--- src/rtl/fetch_sequencer.sv ---
// Run-control sequencer for the fetch unit: launch, halt/resume, and resolution of
// branch/call/return into a single zero-latency jump, backed by a return-address stack.
module fetch_sequencer #(
  parameter int ADDR_W      = 8,
  parameter int STACK_DEPTH = 4
) (
  input  logic              clk,
  input  logic              reset_i,
  input  logic              go_i,
  input  logic [ADDR_W-1:0] start_addr_i,
  input  logic [ADDR_W-1:0] pc_i,
  input  logic              halt_req_i,
  input  logic              branch_i,
  input  logic              branch_taken_i,
  input  logic              call_i,
  input  logic              ret_i,
  input  logic [ADDR_W-1:0] target_i,
  input  logic              resume_i,
  output logic              start_o,
  output logic [ADDR_W-1:0] start_addr_o,
  output logic              halt_o,
  output logic              yes_jump_o,
  output logic [ADDR_W-1:0] target_o,
  output logic [2:0]        state_o,
  output logic              stack_err_o,
  output logic [15:0]       cycle_cnt_o
);
  localparam int SP_W = $clog2(STACK_DEPTH) + 1;
  localparam int IX_W = SP_W - 1;

  localparam logic [2:0] S_IDLE   = 3'd0;
  localparam logic [2:0] S_LAUNCH = 3'd1;
  localparam logic [2:0] S_RUN    = 3'd2;
  localparam logic [2:0] S_HALTED = 3'd3;
  localparam logic [2:0] S_FAULT  = 3'd4;

  logic [2:0]        state_q, state_d;
  logic [SP_W-1:0]   sp_q, sp_d;
  logic              err_q, err_d;
  logic [15:0]       cnt_q, cnt_d;
  logic [ADDR_W-1:0] saddr_q, saddr_d;
  logic [ADDR_W-1:0] stack_q [STACK_DEPTH];
  logic              push;
  logic              full, empty;
  logic [IX_W-1:0]   push_idx, pop_idx;
  logic [SP_W-1:0]   sp_m1;

  assign full     = (sp_q == SP_W'(STACK_DEPTH));
  assign empty    = (sp_q == '0);
  assign sp_m1    = sp_q - 1'b1;
  assign push_idx = sp_q[IX_W-1:0];
  assign pop_idx  = sp_m1[IX_W-1:0];

  always_comb begin
    state_d    = state_q;
    sp_d       = sp_q;
    err_d      = err_q;
    cnt_d      = cnt_q;
    saddr_d    = saddr_q;
    push       = 1'b0;
    start_o    = 1'b0;
    halt_o     = 1'b1;
    yes_jump_o = 1'b0;
    target_o   = target_i;
    case (state_q)
      S_IDLE: begin
        if (go_i) begin
          saddr_d = start_addr_i;
          state_d = S_LAUNCH;
        end
      end
      S_LAUNCH: begin
        start_o = 1'b1;
        halt_o  = 1'b0;
        sp_d    = '0;
        cnt_d   = '0;
        err_d   = 1'b0;
        state_d = S_RUN;
      end
      S_RUN: begin
        halt_o = 1'b0;
        if (cnt_q != 16'hFFFF) cnt_d = cnt_q + 16'd1;
        // Fixed priority: halt > ret > call > branch
        if (halt_req_i) begin
          halt_o  = 1'b1;
          state_d = S_HALTED;
        end else if (ret_i) begin
          if (!empty) begin
            yes_jump_o = 1'b1;
            target_o   = stack_q[pop_idx];
            sp_d       = sp_m1;
          end else begin
            err_d   = 1'b1;
            state_d = S_FAULT;
          end
        end else if (call_i) begin
          if (!full) begin
            yes_jump_o = 1'b1;
            push       = 1'b1;
            sp_d       = sp_q + 1'b1;
          end else begin
            err_d   = 1'b1;
            state_d = S_FAULT;
          end
        end else if (branch_i && branch_taken_i) begin
          yes_jump_o = 1'b1;
        end
      end
      S_HALTED: begin
        if (go_i) begin
          saddr_d = start_addr_i;
          state_d = S_LAUNCH;
        end else if (resume_i) begin
          state_d = S_RUN;
        end
      end
      S_FAULT: begin
        if (go_i) begin
          saddr_d = start_addr_i;
          state_d = S_LAUNCH;
        end
      end
      default: state_d = S_IDLE;
    endcase
  end

  always_ff @(posedge clk) begin
    if (reset_i) begin
      state_q <= S_IDLE;
      sp_q    <= '0;
      err_q   <= 1'b0;
      cnt_q   <= '0;
      saddr_q <= '0;
    end else begin
      state_q <= state_d;
      sp_q    <= sp_d;
      err_q   <= err_d;
      cnt_q   <= cnt_d;
      saddr_q <= saddr_d;
    end
  end

  // Stack storage needs no reset; sp alone defines which entries are live.
  always_ff @(posedge clk) begin
    if (push && !reset_i) stack_q[push_idx] <= pc_i + ADDR_W'(1);
  end

  assign state_o      = state_q;
  assign stack_err_o  = err_q;
  assign cycle_cnt_o  = cnt_q;
  assign start_addr_o = saddr_q;
endmodule

--- config.mk ---
export PLATFORM = asap7
export DESIGN_NAME = fetch_sequencer
export DESIGN_NICKNAME = d
export VERILOG_FILES = /design/src/rtl/fetch_sequencer.sv
export SDC_FILE = /design/constraint.sdc
export NUM_CORES = 1
export LEC_CHECK = 0
export ABC_CLOCK_PERIOD_IN_PS = 390
export BUFFER_PORTS_ARGS = -buffer_cell BUFx4_ASAP7_75t_R
export CORE_UTILIZATION = 50
export CORNER = TC
export DETAILED_ROUTE_END_ITERATION = 12
export GPL_TIMING_DRIVEN = 0
export PLACE_DENSITY_LB_ADDON = 0.1
export SETUP_SLACK_MARGIN = 50.0
export SLEW_MARGIN = 20
export SYNTH_ARGS = -nofsm -noshare
export SYNTH_HDL_FRONTEND = slang
export SYNTH_SLANG_ARGS = --single-unit
--- constraint.sdc ---
# times in ps, capacitances in fF
create_clock -name clk -period 390 [get_ports clk]
set_input_delay 58.5 -clock clk [delete_from_list [all_inputs] [get_ports clk]]
set_output_delay 58.5 -clock clk [all_outputs]
set_load 2 [all_outputs]
==> metrics.md, run 1 <==
| Metric | Value |
|---|---|
| Post-route cell area | `63.7 µm²` |
| Relative slew slack | `76.9%` |
| Worst-path clk slew | `33 ps` |
| Post-synthesis sequential area ratio | `36.0%` |
| Tcrit/Tclk final | `92.8%` |
| IO Count | `72` |
| Total core area | `100 µm²` |
| Distinct cells, synth | `33` |
| Hold Path Depth | `2` |
| Hold EP | `start_addr_o[7]$_SDFFE_PP0P_` |
| Clock skew | `6.97 ps` |
| FP Rows | `37` |
| Setup WS post-layout | `28.2 ps` |
| Syn Nets | `448` |
| First-pass GRT wire length | `1.67 mm` |
| CTS H-tree lvls | `3` |
| Filler cells | `573` |
| DRT M2 WL | `416 µm` |
| Max-cap violations | `0` |
| Port bufs | `70` |
| Worst endpoint data arrival time | `303 ps` |
| Antenna Cells | `0` |
| Max frequency | `2.76 GHz` |
| RD Place Congestion | `0.528` |
| Flop-to-flop setup slack | `72 ps` |
| Number of global-route vias before repair | `3,564` |
| Syn Inst Count | `415` |
| DR vias/cell | `6.63` |
| WL/cell | `1.80 µm` |
| Die area | `146 µm²` |
| Power density over the cells | `7260 nW/µm²` |
| Final hold vios | `0` |
| Layout cell share with drive strength beyond 1 | `45.7%` |
| Routed M3 length | `527 µm` |
| Drt drc | `0` |
| Hold Crit Start | `start_addr_i[7]` |
| CP Capture Type | `primary output` |
| Pleak | `0.0690 µW` |
| Die height | `12.1 µm` |
| Layout Cells excl Fill | `584` |
| Pre-CTS setup slack | `62.7 ps` |
| Largest net degree at the start of global routing | `11` |
| Yosys top cell area share | `36.0%` |
| Setup CP Type | `reg -> out` |
| Via count | `3,873` |
| CP max FO | `5` |
| Cell depth of the worst flop-to-flop path | `9` |
| Placed insts | `559` |
| Final wirelength | `1.05 mm` |
| CTS Sinks | `63` |
| Worst-Skew Late Latency | `63 ps` |
| Setup TNS | `0 ps` |
| Count of final setup violators | `0` |
| Die Width | `12.1 µm` |
| Worst Path Required | `332 ps` |
| Critical R2R Launch | `state_o[0]$_SDFFE_PP0P_` |
| Post-synthesis register bit count | `63` |
| M4 WL post-DR | `70 µm` |
| NumNets Final | `539` |
| CTS Buffer Depth | `2` |
| Synth area leader | `DFFHQNx1` |
| Status | `completed` |
| Tmin final | `362 ps` |
| CTS root buffer | `BUFx2` |
| Min Hold Slack | `30.3 ps` |
| Hold crit path type | `in -> reg` |
| All-Layer GR Usage | `8.76%` |
| First-iteration detailed-routing DRC count | `63` |
| Worst-margin pin slew | `74.0 ps` |
| Routed Antenna Nets | `0` |
| DR pass1 iterations | `4` |
| Worst VDD drop | `3230 µV` |
| CTS Buf Count | `9` |
| CTS tree | `built` |
| Slew Limit Fails | `0` |
| Critical path launch point type | `register` |
| Ys Warns | `1` |
| Syn avg cell area | `0.123 µm²` |
| DP HPWL | `751 µm` |
| Synthesized area | `51.0 µm²` |
| GRT overflow | `0` |
| R2r endpoint | `stack_q[3][5]$_DFFE_PP_` |
| Area contributors post-synth | `DFFHQNx1 (36%), NAND2x1 (11%), OA21x2 (9.6%)` |
| Top metal layer carrying routed signals | `M5` |
| Area after DPL | `60.3 µm²` |
| Unrepaired setup endpoints after global routing | `yes` |
| Initial Util | `50.9%` |
| Area growth, synth to finish | `24.9%` |
per-layer routing:
metal / global-route usage (%) / vias up
M5: 2.68 / 0
M3: 18.1 / 201
M4: 2.27 / 51
M2: 19.5 / 2034
M7: 0 / -
M6: 0 / 0
M1: - / 1587
state kept, by name, summed over array words and instances, names as in the netlist:
name and count:
stack_q 32, cycle_cnt_o 16, start_addr_o 8, sp_q 3, state_o 3, stack_err_o 1
per-stage QoR:
stage          util (%)  power (µW)
2_1_floorplan         -         285
3_3_place_gp       60.1         311
3_5_place_dp       60.1         312
4_1_cts            63.1         464
5_1_grt            63.5         475
6_report           63.5         463
area by class of cell:
type | instances | area, µm² | area share (%)
well taps | 74 | 2.16 | 3.39
flip-flops and latches | 63 | 18.4 | 28.9
clock buffers | 15 | 1.90 | 2.97
inverters | 55 | 2.52 | 3.96
repair buffers | 80 | 8.21 | 12.9
multi-input cells | 271 | 27.4 | 43.0
plain buffers | 26 | 3.16 | 4.97
worst max path at each step:
stage                             from                 endpoint  slack, ps  cells past startpoint
6_report       state_o[0]$_SDFFE_PP0P_              target_o[4]         28                      7
5_1_grt           sp_q[0]$_SDFFE_PP0P_              target_o[3]         17                      6
4_1_cts        state_o[0]$_SDFFE_PP0P_              target_o[4]         25                      7
3_5_place_dp   state_o[2]$_SDFFE_PP0P_              target_o[1]         63                      6
3_3_place_gp   state_o[2]$_SDFFE_PP0P_              target_o[3]         62                      6
2_1_floorplan  state_o[2]$_SDFFE_PP0P_  stack_q[3][5]$_DFFE_PP_         99                      7
worst max-delay path, stage by stage, from the launching register on:
cell and delay [ps]:
DFFHQNx1 59, BUFx6f 21, INVx6 7, OR4x2 55
OR2x2 33, BUFx6f 22, AO21x1 23, BUFx4f 20
report_power, final:
group          switching [µW]  total (µW)  leakage, µW  internal, µW
combinational            41.3        91.3       0.0527          50.0
sequential               8.54         215       0.0138           206
clock                    69.2         157      0.00246          87.5
total                     119         463       0.0690           344
logic make-up after synthesis:
family	share of synthesized area [%]
AO/OA/AOI/OAI	27.1
XOR/XNOR	2.51
buffers and inverters	10.6
flip-flops	36.0
AND/OR/NAND/NOR	23.8
cells in the mapped netlist (all sizes together):
| library cell | instances |
|---|---|
| OA21 | 48 |
| AND4 | 4 |
| OR5 | 5 |
| OR2 | 9 |
| AO22 | 1 |
| XNOR2 | 3 |
| AOI21 | 12 |
| DFFHQN | 63 |
| INV | 55 |
| BUF | 26 |
| AOI22 | 1 |
| OAI21 | 6 |
| OA211 | 30 |
| AND2 | 7 |
| OR4 | 7 |
| AO221 | 1 |
| AO33 | 1 |
| AO32 | 2 |
| AND3 | 15 |
| AO21 | 24 |
| AO211 | 1 |
| NOR2 | 9 |
| NAND2 | 64 |
| XOR2 | 5 |
| AOI221 | 1 |
| OR3 | 15 |
repair_timing:
item | 4_1_cts | 5_1_grt
gates cloned | 1 | 0
resized for setup | 24 | 3
hold buffers | 0 | 0
setup buffers | 6 | 3
setup endpoints to repair | 9 | 9
pin swaps | 7 | 9
layout by cell type, fill, tap and decap left out, types with 8 or more instances in the layout:
cell      netlist  layout
BUFx4           0      61
AO21x1         24      23
OR2x2           9       9
OA211x2        30      30
NAND2x1        64      64
BUFx6f          4       8
NOR2x1          9       8
INVx1          51      51
AOI21x1        12      12
OR3x1          15      15
BUFx2          12      17
DFFHQNx1       63      62
OA21x2         48      48
BUFx4f          1      12
AND3x1         15      15
BUFx3           6      16
No activity file was read; power rests on OpenSTA's default activity.
==> inputs of run 2 (changes only) <==
- ABC_CLOCK_PERIOD_IN_PS: 390 -> 435
- clock period: 390 -> 435 ps (I/O delays scaled with it)
==> run 2 against run 1 <==
  * Total power down 11%
  * Utilization down 0.36 points
  * Global-route usage down 0.20 points
  * First-iteration DRC count up 9.5%
  * Critical path depth unchanged
  * Clock power down 10%
  * Largest power group unchanged
==> metrics.md, run 2 (synthesized netlist as in run 1, its figures left out) <==
| Metric | Value |
|---|---|
| CP max stage cell | `DFFHQNx1` |
| Clock skew | `6.61 ps (-0.363 ps)` |
| Delay-heaviest family, CP | `simple AND/OR/NAND/NOR gates` |
| First-iteration detailed-routing DRC count | `69 (+9.5%)` |
| Final wirelength | `1.03 mm (-1.9%)` |
| Cell depth of the worst setup path | `7 (unchanged)` |
| Antenna Cells | `0 (unchanged)` |
| Die area | `146 µm² (unchanged)` |
| CTS H-tree lvls | `3 (unchanged)` |
| Worst path bufs/invs | `4 (unchanged)` |
| Count of final setup violators | `0 (unchanged)` |
| NumNets Final | `537 (-0.37%)` |
| Worst-Skew Late Latency | `62 ps (about the same)` |
| Max reg flops | `32 (unchanged)` |
| Tcrit/Tclk final | `85.7%` |
| Worst Path Required | `370 ps (+38 ps)` |
| Status | `completed` |
| Crit path launch | `state_o[0]$_SDFFE_PP0P_` |
| Via count | `3,848 (-0.65%)` |
| CTS Buffer Depth | `2 (unchanged)` |
| DP HPWL | `751 µm (unchanged)` |
| CTS tree | `built` |
| Critical R2R Launch | `state_o[0]$_SDFFE_PP0P_` |
| Hold crit path type | `in -> reg` |
| CTS root buffer | `BUFx2` |
| Worst-margin pin slew | `75.1 ps (+1.12 ps)` |
| Die height | `12.1 µm (unchanged)` |
| Die Width | `12.1 µm (unchanged)` |
| Hold Path Depth | `2 (unchanged)` |
| IO Count | `72 (unchanged)` |
| Commonest non-fill, non-tap cell in the layout | `BUFx4` |
| Min Hold Slack | `37.0 ps (+6.71 ps)` |
| Post-CTS Hold Fix Bufs | `0 (unchanged)` |
| Worst-path cell chain | `BUFx6f, INVx6, OR4x2, OR2x2, BUFx6f, AO21x1, BUFx4` |
| Max frequency | `2.68 GHz` |
| DRT M2 WL | `415 µm (-0.24%)` |
| Critical path launch point type | `register` |
| Flop-to-flop setup slack | `116 ps (+44 ps)` |
| Slew Limit Fails | `0 (unchanged)` |
| Largest net degree at the start of global routing | `11 (unchanged)` |
| Tmin final | `373 ps` |
| CP Capture Type | `primary output` |
| First-pass GRT wire length | `1.64 mm (-1.7%)` |
| DR vias/cell | `6.61 (-0.30%)` |
| Most frequent cells in the layout | `BUFx4 (70), NAND2x1 (64), DFFHQNx1 (62), INVx1 (51), OA21x2 (48)` |
| Area growth, synth to finish | `24.1%` |
| Port bufs | `70 (unchanged)` |
| RD Place Congestion | `0.528 (unchanged)` |
| Top metal layer carrying routed signals | `M5` |
| Worst VDD drop | `2880 µV (-11%)` |
| Hold Crit Start | `start_addr_i[7]` |
| Worst endpoint data arrival time | `308 ps (+4 ps)` |
| Max-cap violations | `0 (unchanged)` |
| Crit-path most repeated cell | `BUFx6f` |
| CTS Sinks | `63 (unchanged)` |
| Initial Util | `50.9% (unchanged)` |
| Layout cell share with drive strength beyond 1 | `45.5% (-0.21 points)` |
| Drt drc | `0 (unchanged)` |
| Routed Antenna Nets | `0 (unchanged)` |
| Setup CP Type | `reg -> out` |
| Final hold vios | `0 (unchanged)` |
| WL/cell | `1.77 µm (-1.6%)` |
| Unrepaired setup endpoints after global routing | `no` |
| FP Rows | `37 (unchanged)` |
| GRT overflow | `0 (unchanged)` |
| Relative slew slack | `76.5% (-0.35 points)` |
| M4 WL post-DR | `67 µm (-4.3%)` |
| Setup TNS | `0 ps (unchanged)` |
| Worst-path clk slew | `33 ps (about the same)` |
| Pleak | `0.0682 µW (-1.0%)` |
| CP max FO | `9 (+4)` |
| All-Layer GR Usage | `8.56% (-0.20 points)` |
| R2r endpoint | `stack_q[3][5]$_DFFE_PP_` |
| Cell depth of the worst flop-to-flop path | `9 (unchanged)` |
| CTS Buf Count | `9 (unchanged)` |
| Largest stage delay, worst path | `59 ps (about the same)` |
| Routed M3 length | `509 µm (-3.4%)` |
| Top reg by flops | `stack_q` |
| Power density over the cells | `6540 nW/µm² (-10%)` |
| DR pass1 iterations | `4 (unchanged)` |
| Critical path capture point | `target_o[4]` |
| Number of global-route vias before repair | `3,536 (-0.79%)` |
| Total core area | `100 µm² (unchanged)` |
-- run 2: changes by cell type in the layout (fill, tap and decap cells not counted) --
cell | before | now
BUFx4 | 61 | 70
BUFx4f | 12 | 3
BUFx3 | 16 | 15
BUFx6f | 8 | 7
-- run 2: per-stage QoR --
step | instance area [µm²] | utilization [%] | instances | setup slack, ps | power [µW]
4_1_cts | 62.6 | 62.4 | 576 | 51.5 | 415
3_5_place_dp | 60.3 | 60.1 | 559 | 101 | 279
2_1_floorplan | 51.0 | - | 415 | 139 | 256
3_3_place_gp | 60.3 | 60.1 | 559 | 100 | 279
5_1_grt | 63.4 | 63.1 | 582 | 50.6 | 425
6_report | 63.4 | 63.1 | 582 | 62.1 | 414
-- run 2: layout make-up --
class / count / area, µm²
fill: 579 / 37.0
clock buffer: 15 / 1.90
multi-input combinational: 271 / 27.4
sequential: 63 / 18.4
buffer: 26 / 3.16
inverter: 55 / 2.52
timing repair buffer: 78 / 7.84
tap: 74 / 2.16
-- run 2: worst min path at each step --
| stage | endpoint | slack, ps |
|---|---|---|
| 3_5_place_dp | cycle_cnt_o[7]$_SDFFE_PP0P_ | 56 |
| 5_1_grt | start_addr_o[0]$_SDFFE_PP0P_ | 30 |
| 6_report | start_addr_o[7]$_SDFFE_PP0P_ | 37 |
| 2_1_floorplan | cycle_cnt_o[7]$_SDFFE_PP0P_ | 54 |
| 3_3_place_gp | cycle_cnt_o[7]$_SDFFE_PP0P_ | 57 |
| 4_1_cts | start_addr_o[7]$_SDFFE_PP0P_ | 35 |
-- run 2: repair_timing --
action,CTS,global route
pin swaps,1,3
resized for setup,9,7
gates cloned,0,0
endpoints found under the setup margin,9,9
setup buffers,2,6
-- run 2: report_power, final --
group | leakage, µW | total, µW | internal, µW | switching (µW)
Clock | 0.00246 | 141 | 78.5 | 62.2
Sequential | 0.0138 | 193 | 185 | 7.68
Combinational | 0.0520 | 81.0 | 44.4 | 36.6
Total | 0.0682 | 414 | 308 | 106
-- run 2: worst reg2reg max path, stage by stage, from the launching register on --
cell      delay [ps]
DFFHQNx1          59
BUFx6f            22
INVx6              8
OR4x2             55
BUFx3             28
OR5x1             50
BUFx6f            26
BUFx12f           23
NAND2x1           11
OA21x2            23
-- run 2: routing by layer --
metal | GRT usage (%) | up-vias
M1 | - | 1583
M3 | 17.5 | 193
M5 | 2.77 | 0
M6 | 0 | 0
M2 | 19.1 | 2023
M7 | 0 | -
M4 | 2.27 | 49
==> inputs of run 3 (changes only) <==
- CORE_UTILIZATION: 50 -> 30
==> run 3 against run 2 <==
  * Total power increased by 4.2%
  * Design area increased by 1.5%
  * Non-clock buffer count is 1 higher
  * Sequential share of layout area decreased by 0.44 points
  * Routed wire length up 16%
  * Hold slack better by 2.2 ps
==> metrics.md, run 3 (synthesized netlist as in run 1, its figures left out) <==
| Metric | Value |
|---|---|
| Antenna Cells | `0 (unchanged)` |
| CP max FO | `8 (-1)` |
| RD Place Congestion | `0.550 (+4.2%)` |
| Top reg by flops | `stack_q` |
| Number of global-route vias before repair | `3,667 (+3.7%)` |
| DRT M2 WL | `529 µm (+27%)` |
| Unrepaired setup endpoints after global routing | `yes` |
| Worst-path clk slew | `22 ps (-11 ps)` |
| DR pass1 iterations | `3 (-1)` |
| Largest stage delay, worst path | `55 ps (-3 ps)` |
| Die area | `226 µm² (+54%)` |
| Routed Antenna Nets | `0 (unchanged)` |
| Tmin final | `373 ps (-0.165 ps)` |
| IO Count | `72 (unchanged)` |
| Worst-Skew Late Latency | `63 ps (about the same)` |
| Worst endpoint data arrival time | `307 ps (about the same)` |
| Critical path launch point type | `register` |
| Setup TNS | `0 ps (unchanged)` |
| Worst-margin pin slew | `73.1 ps (-1.96 ps)` |
| Slew Limit Fails | `0 (unchanged)` |
| Max frequency | `2.68 GHz (about the same)` |
| Most frequent cells in the layout | `BUFx4 (71), NAND2x1 (64), DFFHQNx1 (62), INVx1 (51), OA21x2 (48)` |
| Area growth, synth to finish | `26.1%` |
| Commonest non-fill, non-tap cell in the layout | `BUFx4` |
| Status | `completed` |
| M4 WL post-DR | `66 µm (-1.5%)` |
| CTS tree | `built` |
| CP Capture Type | `primary output` |
| Max-cap violations | `0 (unchanged)` |
| Worst VDD drop | `1680 µV (-42%)` |
| CTS Buffer Depth | `2 (unchanged)` |
| WL/cell | `1.97 µm (+11%)` |
| Hold crit path type | `in -> reg` |
| Clock skew | `3.57 ps (-3.04 ps)` |
| Filler cells | `841 (+45%)` |
| Port bufs | `70 (unchanged)` |
| Largest net degree at the start of global routing | `11 (unchanged)` |
| CTS H-tree lvls | `3 (unchanged)` |
| First-iteration detailed-routing DRC count | `54 (-22%)` |
| DP HPWL | `856 µm (+14%)` |
| Drt drc | `0 (unchanged)` |
| GRT overflow | `0 (unchanged)` |
| NumNets Final | `538 (+0.19%)` |
| All-Layer GR Usage | `6.62% (-1.9 points)` |
| FP Rows | `48 (+30%)` |
| Layout Cells excl Fill | `605 (+4.0%)` |
| Layout cell share with drive strength beyond 1 | `45.6% (+0.11 points)` |
| CP max stage cell | `DFFHQNx1` |
| Die Width | `15.0 µm (+24%)` |
| CTS Sinks | `63 (unchanged)` |
| Min Hold Slack | `39.2 ps (+2.19 ps)` |
| Worst Path Required | `370 ps (about the same)` |
| Crit-path most repeated cell | `BUFx6f` |
| Pleak | `0.0685 µW (+0.36%)` |
| Routed M3 length | `554 µm (+8.8%)` |
| Count of final setup violators | `0 (unchanged)` |
| Via count | `3,860 (+0.31%)` |
| CTS Buf Count | `9 (unchanged)` |
| Power density over the cells | `6710 nW/µm² (+2.6%)` |
| Placed insts | `581 (+3.9%)` |
| Tcrit/Tclk final | `85.7% (about the same)` |
| Final wirelength | `1.19 mm (+16%)` |
| CTS root buffer | `BUFx4` |
| Worst-path cell chain | `BUFx6f, INVx6, OR4x2, BUFx6f, NOR2x2, OA21x2, AO21x1, BUFx4f` |
| Max reg flops | `32 (unchanged)` |
| DR vias/cell | `6.38 (-3.5%)` |
| First-pass GRT wire length | `1.87 mm (+14%)` |
| Setup CP Type | `reg -> out` |
| Total core area | `169 µm² (+68%)` |
| Relative slew slack | `77.1% (+0.61 points)` |
| Initial Util | `30.3% (-21 points)` |
| Die height | `15.0 µm (+24%)` |
| Final hold vios | `0 (unchanged)` |
==> run 3: changes by cell type in the layout (fill, tap and decap cells not counted), sizes merged <==
cell  before  now
BUF      119  120
==> run 3: power breakdown <==
part | leakage (µW) | internal [µW] | total [µW] | switching, µW
logic | 0.0519 | 45.1 | 82.8 | 37.7
registers | 0.0138 | 185 | 193 | 7.47
clock network | 0.00281 | 91.5 | 156 | 64.3
total | 0.0685 | 322 | 432 | 109
==> run 3: through the flow <==
stage	utilization (%)	power (µW)	instance area [µm²]	setup WS [ps]
after floorplan	-	256	51.0	139
after global placement	36.2	280	61.0	94.7
after detailed placement	36.2	280	61.0	93.1
after CTS	37.8	433	63.7	50.3
after global routing	38.1	446	64.3	47.2
final	38.1	432	64.3	62.3
==> run 3: metal layers <==
metal	vias up	track usage, %	part of all wire (%)
M7	-	0	0
M5	0	2.70	3.6
M3	159	12.4	46
M6	0	0	0
M2	2072	15.2	44
M1	1585	-	-
M4	44	2.19	5.5
==> run 3: area by class of cell <==
type                            count  area, µm²  share of cell area (%)
Buffer                             26       3.08                    4.78
Multi-Input combinational cell    271       27.3                    42.5
Sequential cell                    63       18.4                    28.6
Tap cell                           96       2.80                    4.35
Clock buffer                       15       2.11                    3.29
Timing Repair Buffer               79       8.11                    12.6
Inverter                           55       2.52                    3.92
==> run 3: final timing paths <==
check / startpoint / end / slack, ps / cells past startpoint
worst min register to register: cycle_cnt_o[9]$_SDFFE_PP0P_ / cycle_cnt_o[9]$_SDFFE_PP0P_ / 58 / 1
worst min-delay path: start_addr_i[0] / start_addr_o[0]$_SDFFE_PP0P_ / 39 / 2
worst max-delay path: state_o[0]$_SDFFE_PP0P_ / target_o[3] / 62 / 8
worst max register to register: state_o[0]$_SDFFE_PP0P_ / stack_q[3][5]$_DFFE_PP_ / 127 / 9
==> run 3: what timing repair did <==
action                                  CTS  global route
pin swaps                                 1             1
gates cloned                              0             0
hold buffers                              0             0
endpoints found under the setup margin    9             9
setup buffers                             5             4
endpoints found under the hold margin     0             0
resized for setup                         7            13
==> run 3: critical path, delay by kind of cell (launching register included) <==
family                 cells  cell delay (ps)
AND/OR/NAND/NOR            2               70
AO/OA/AOI/OAI              2               46
flip-flops                 1               55
buffers and inverters      4               71
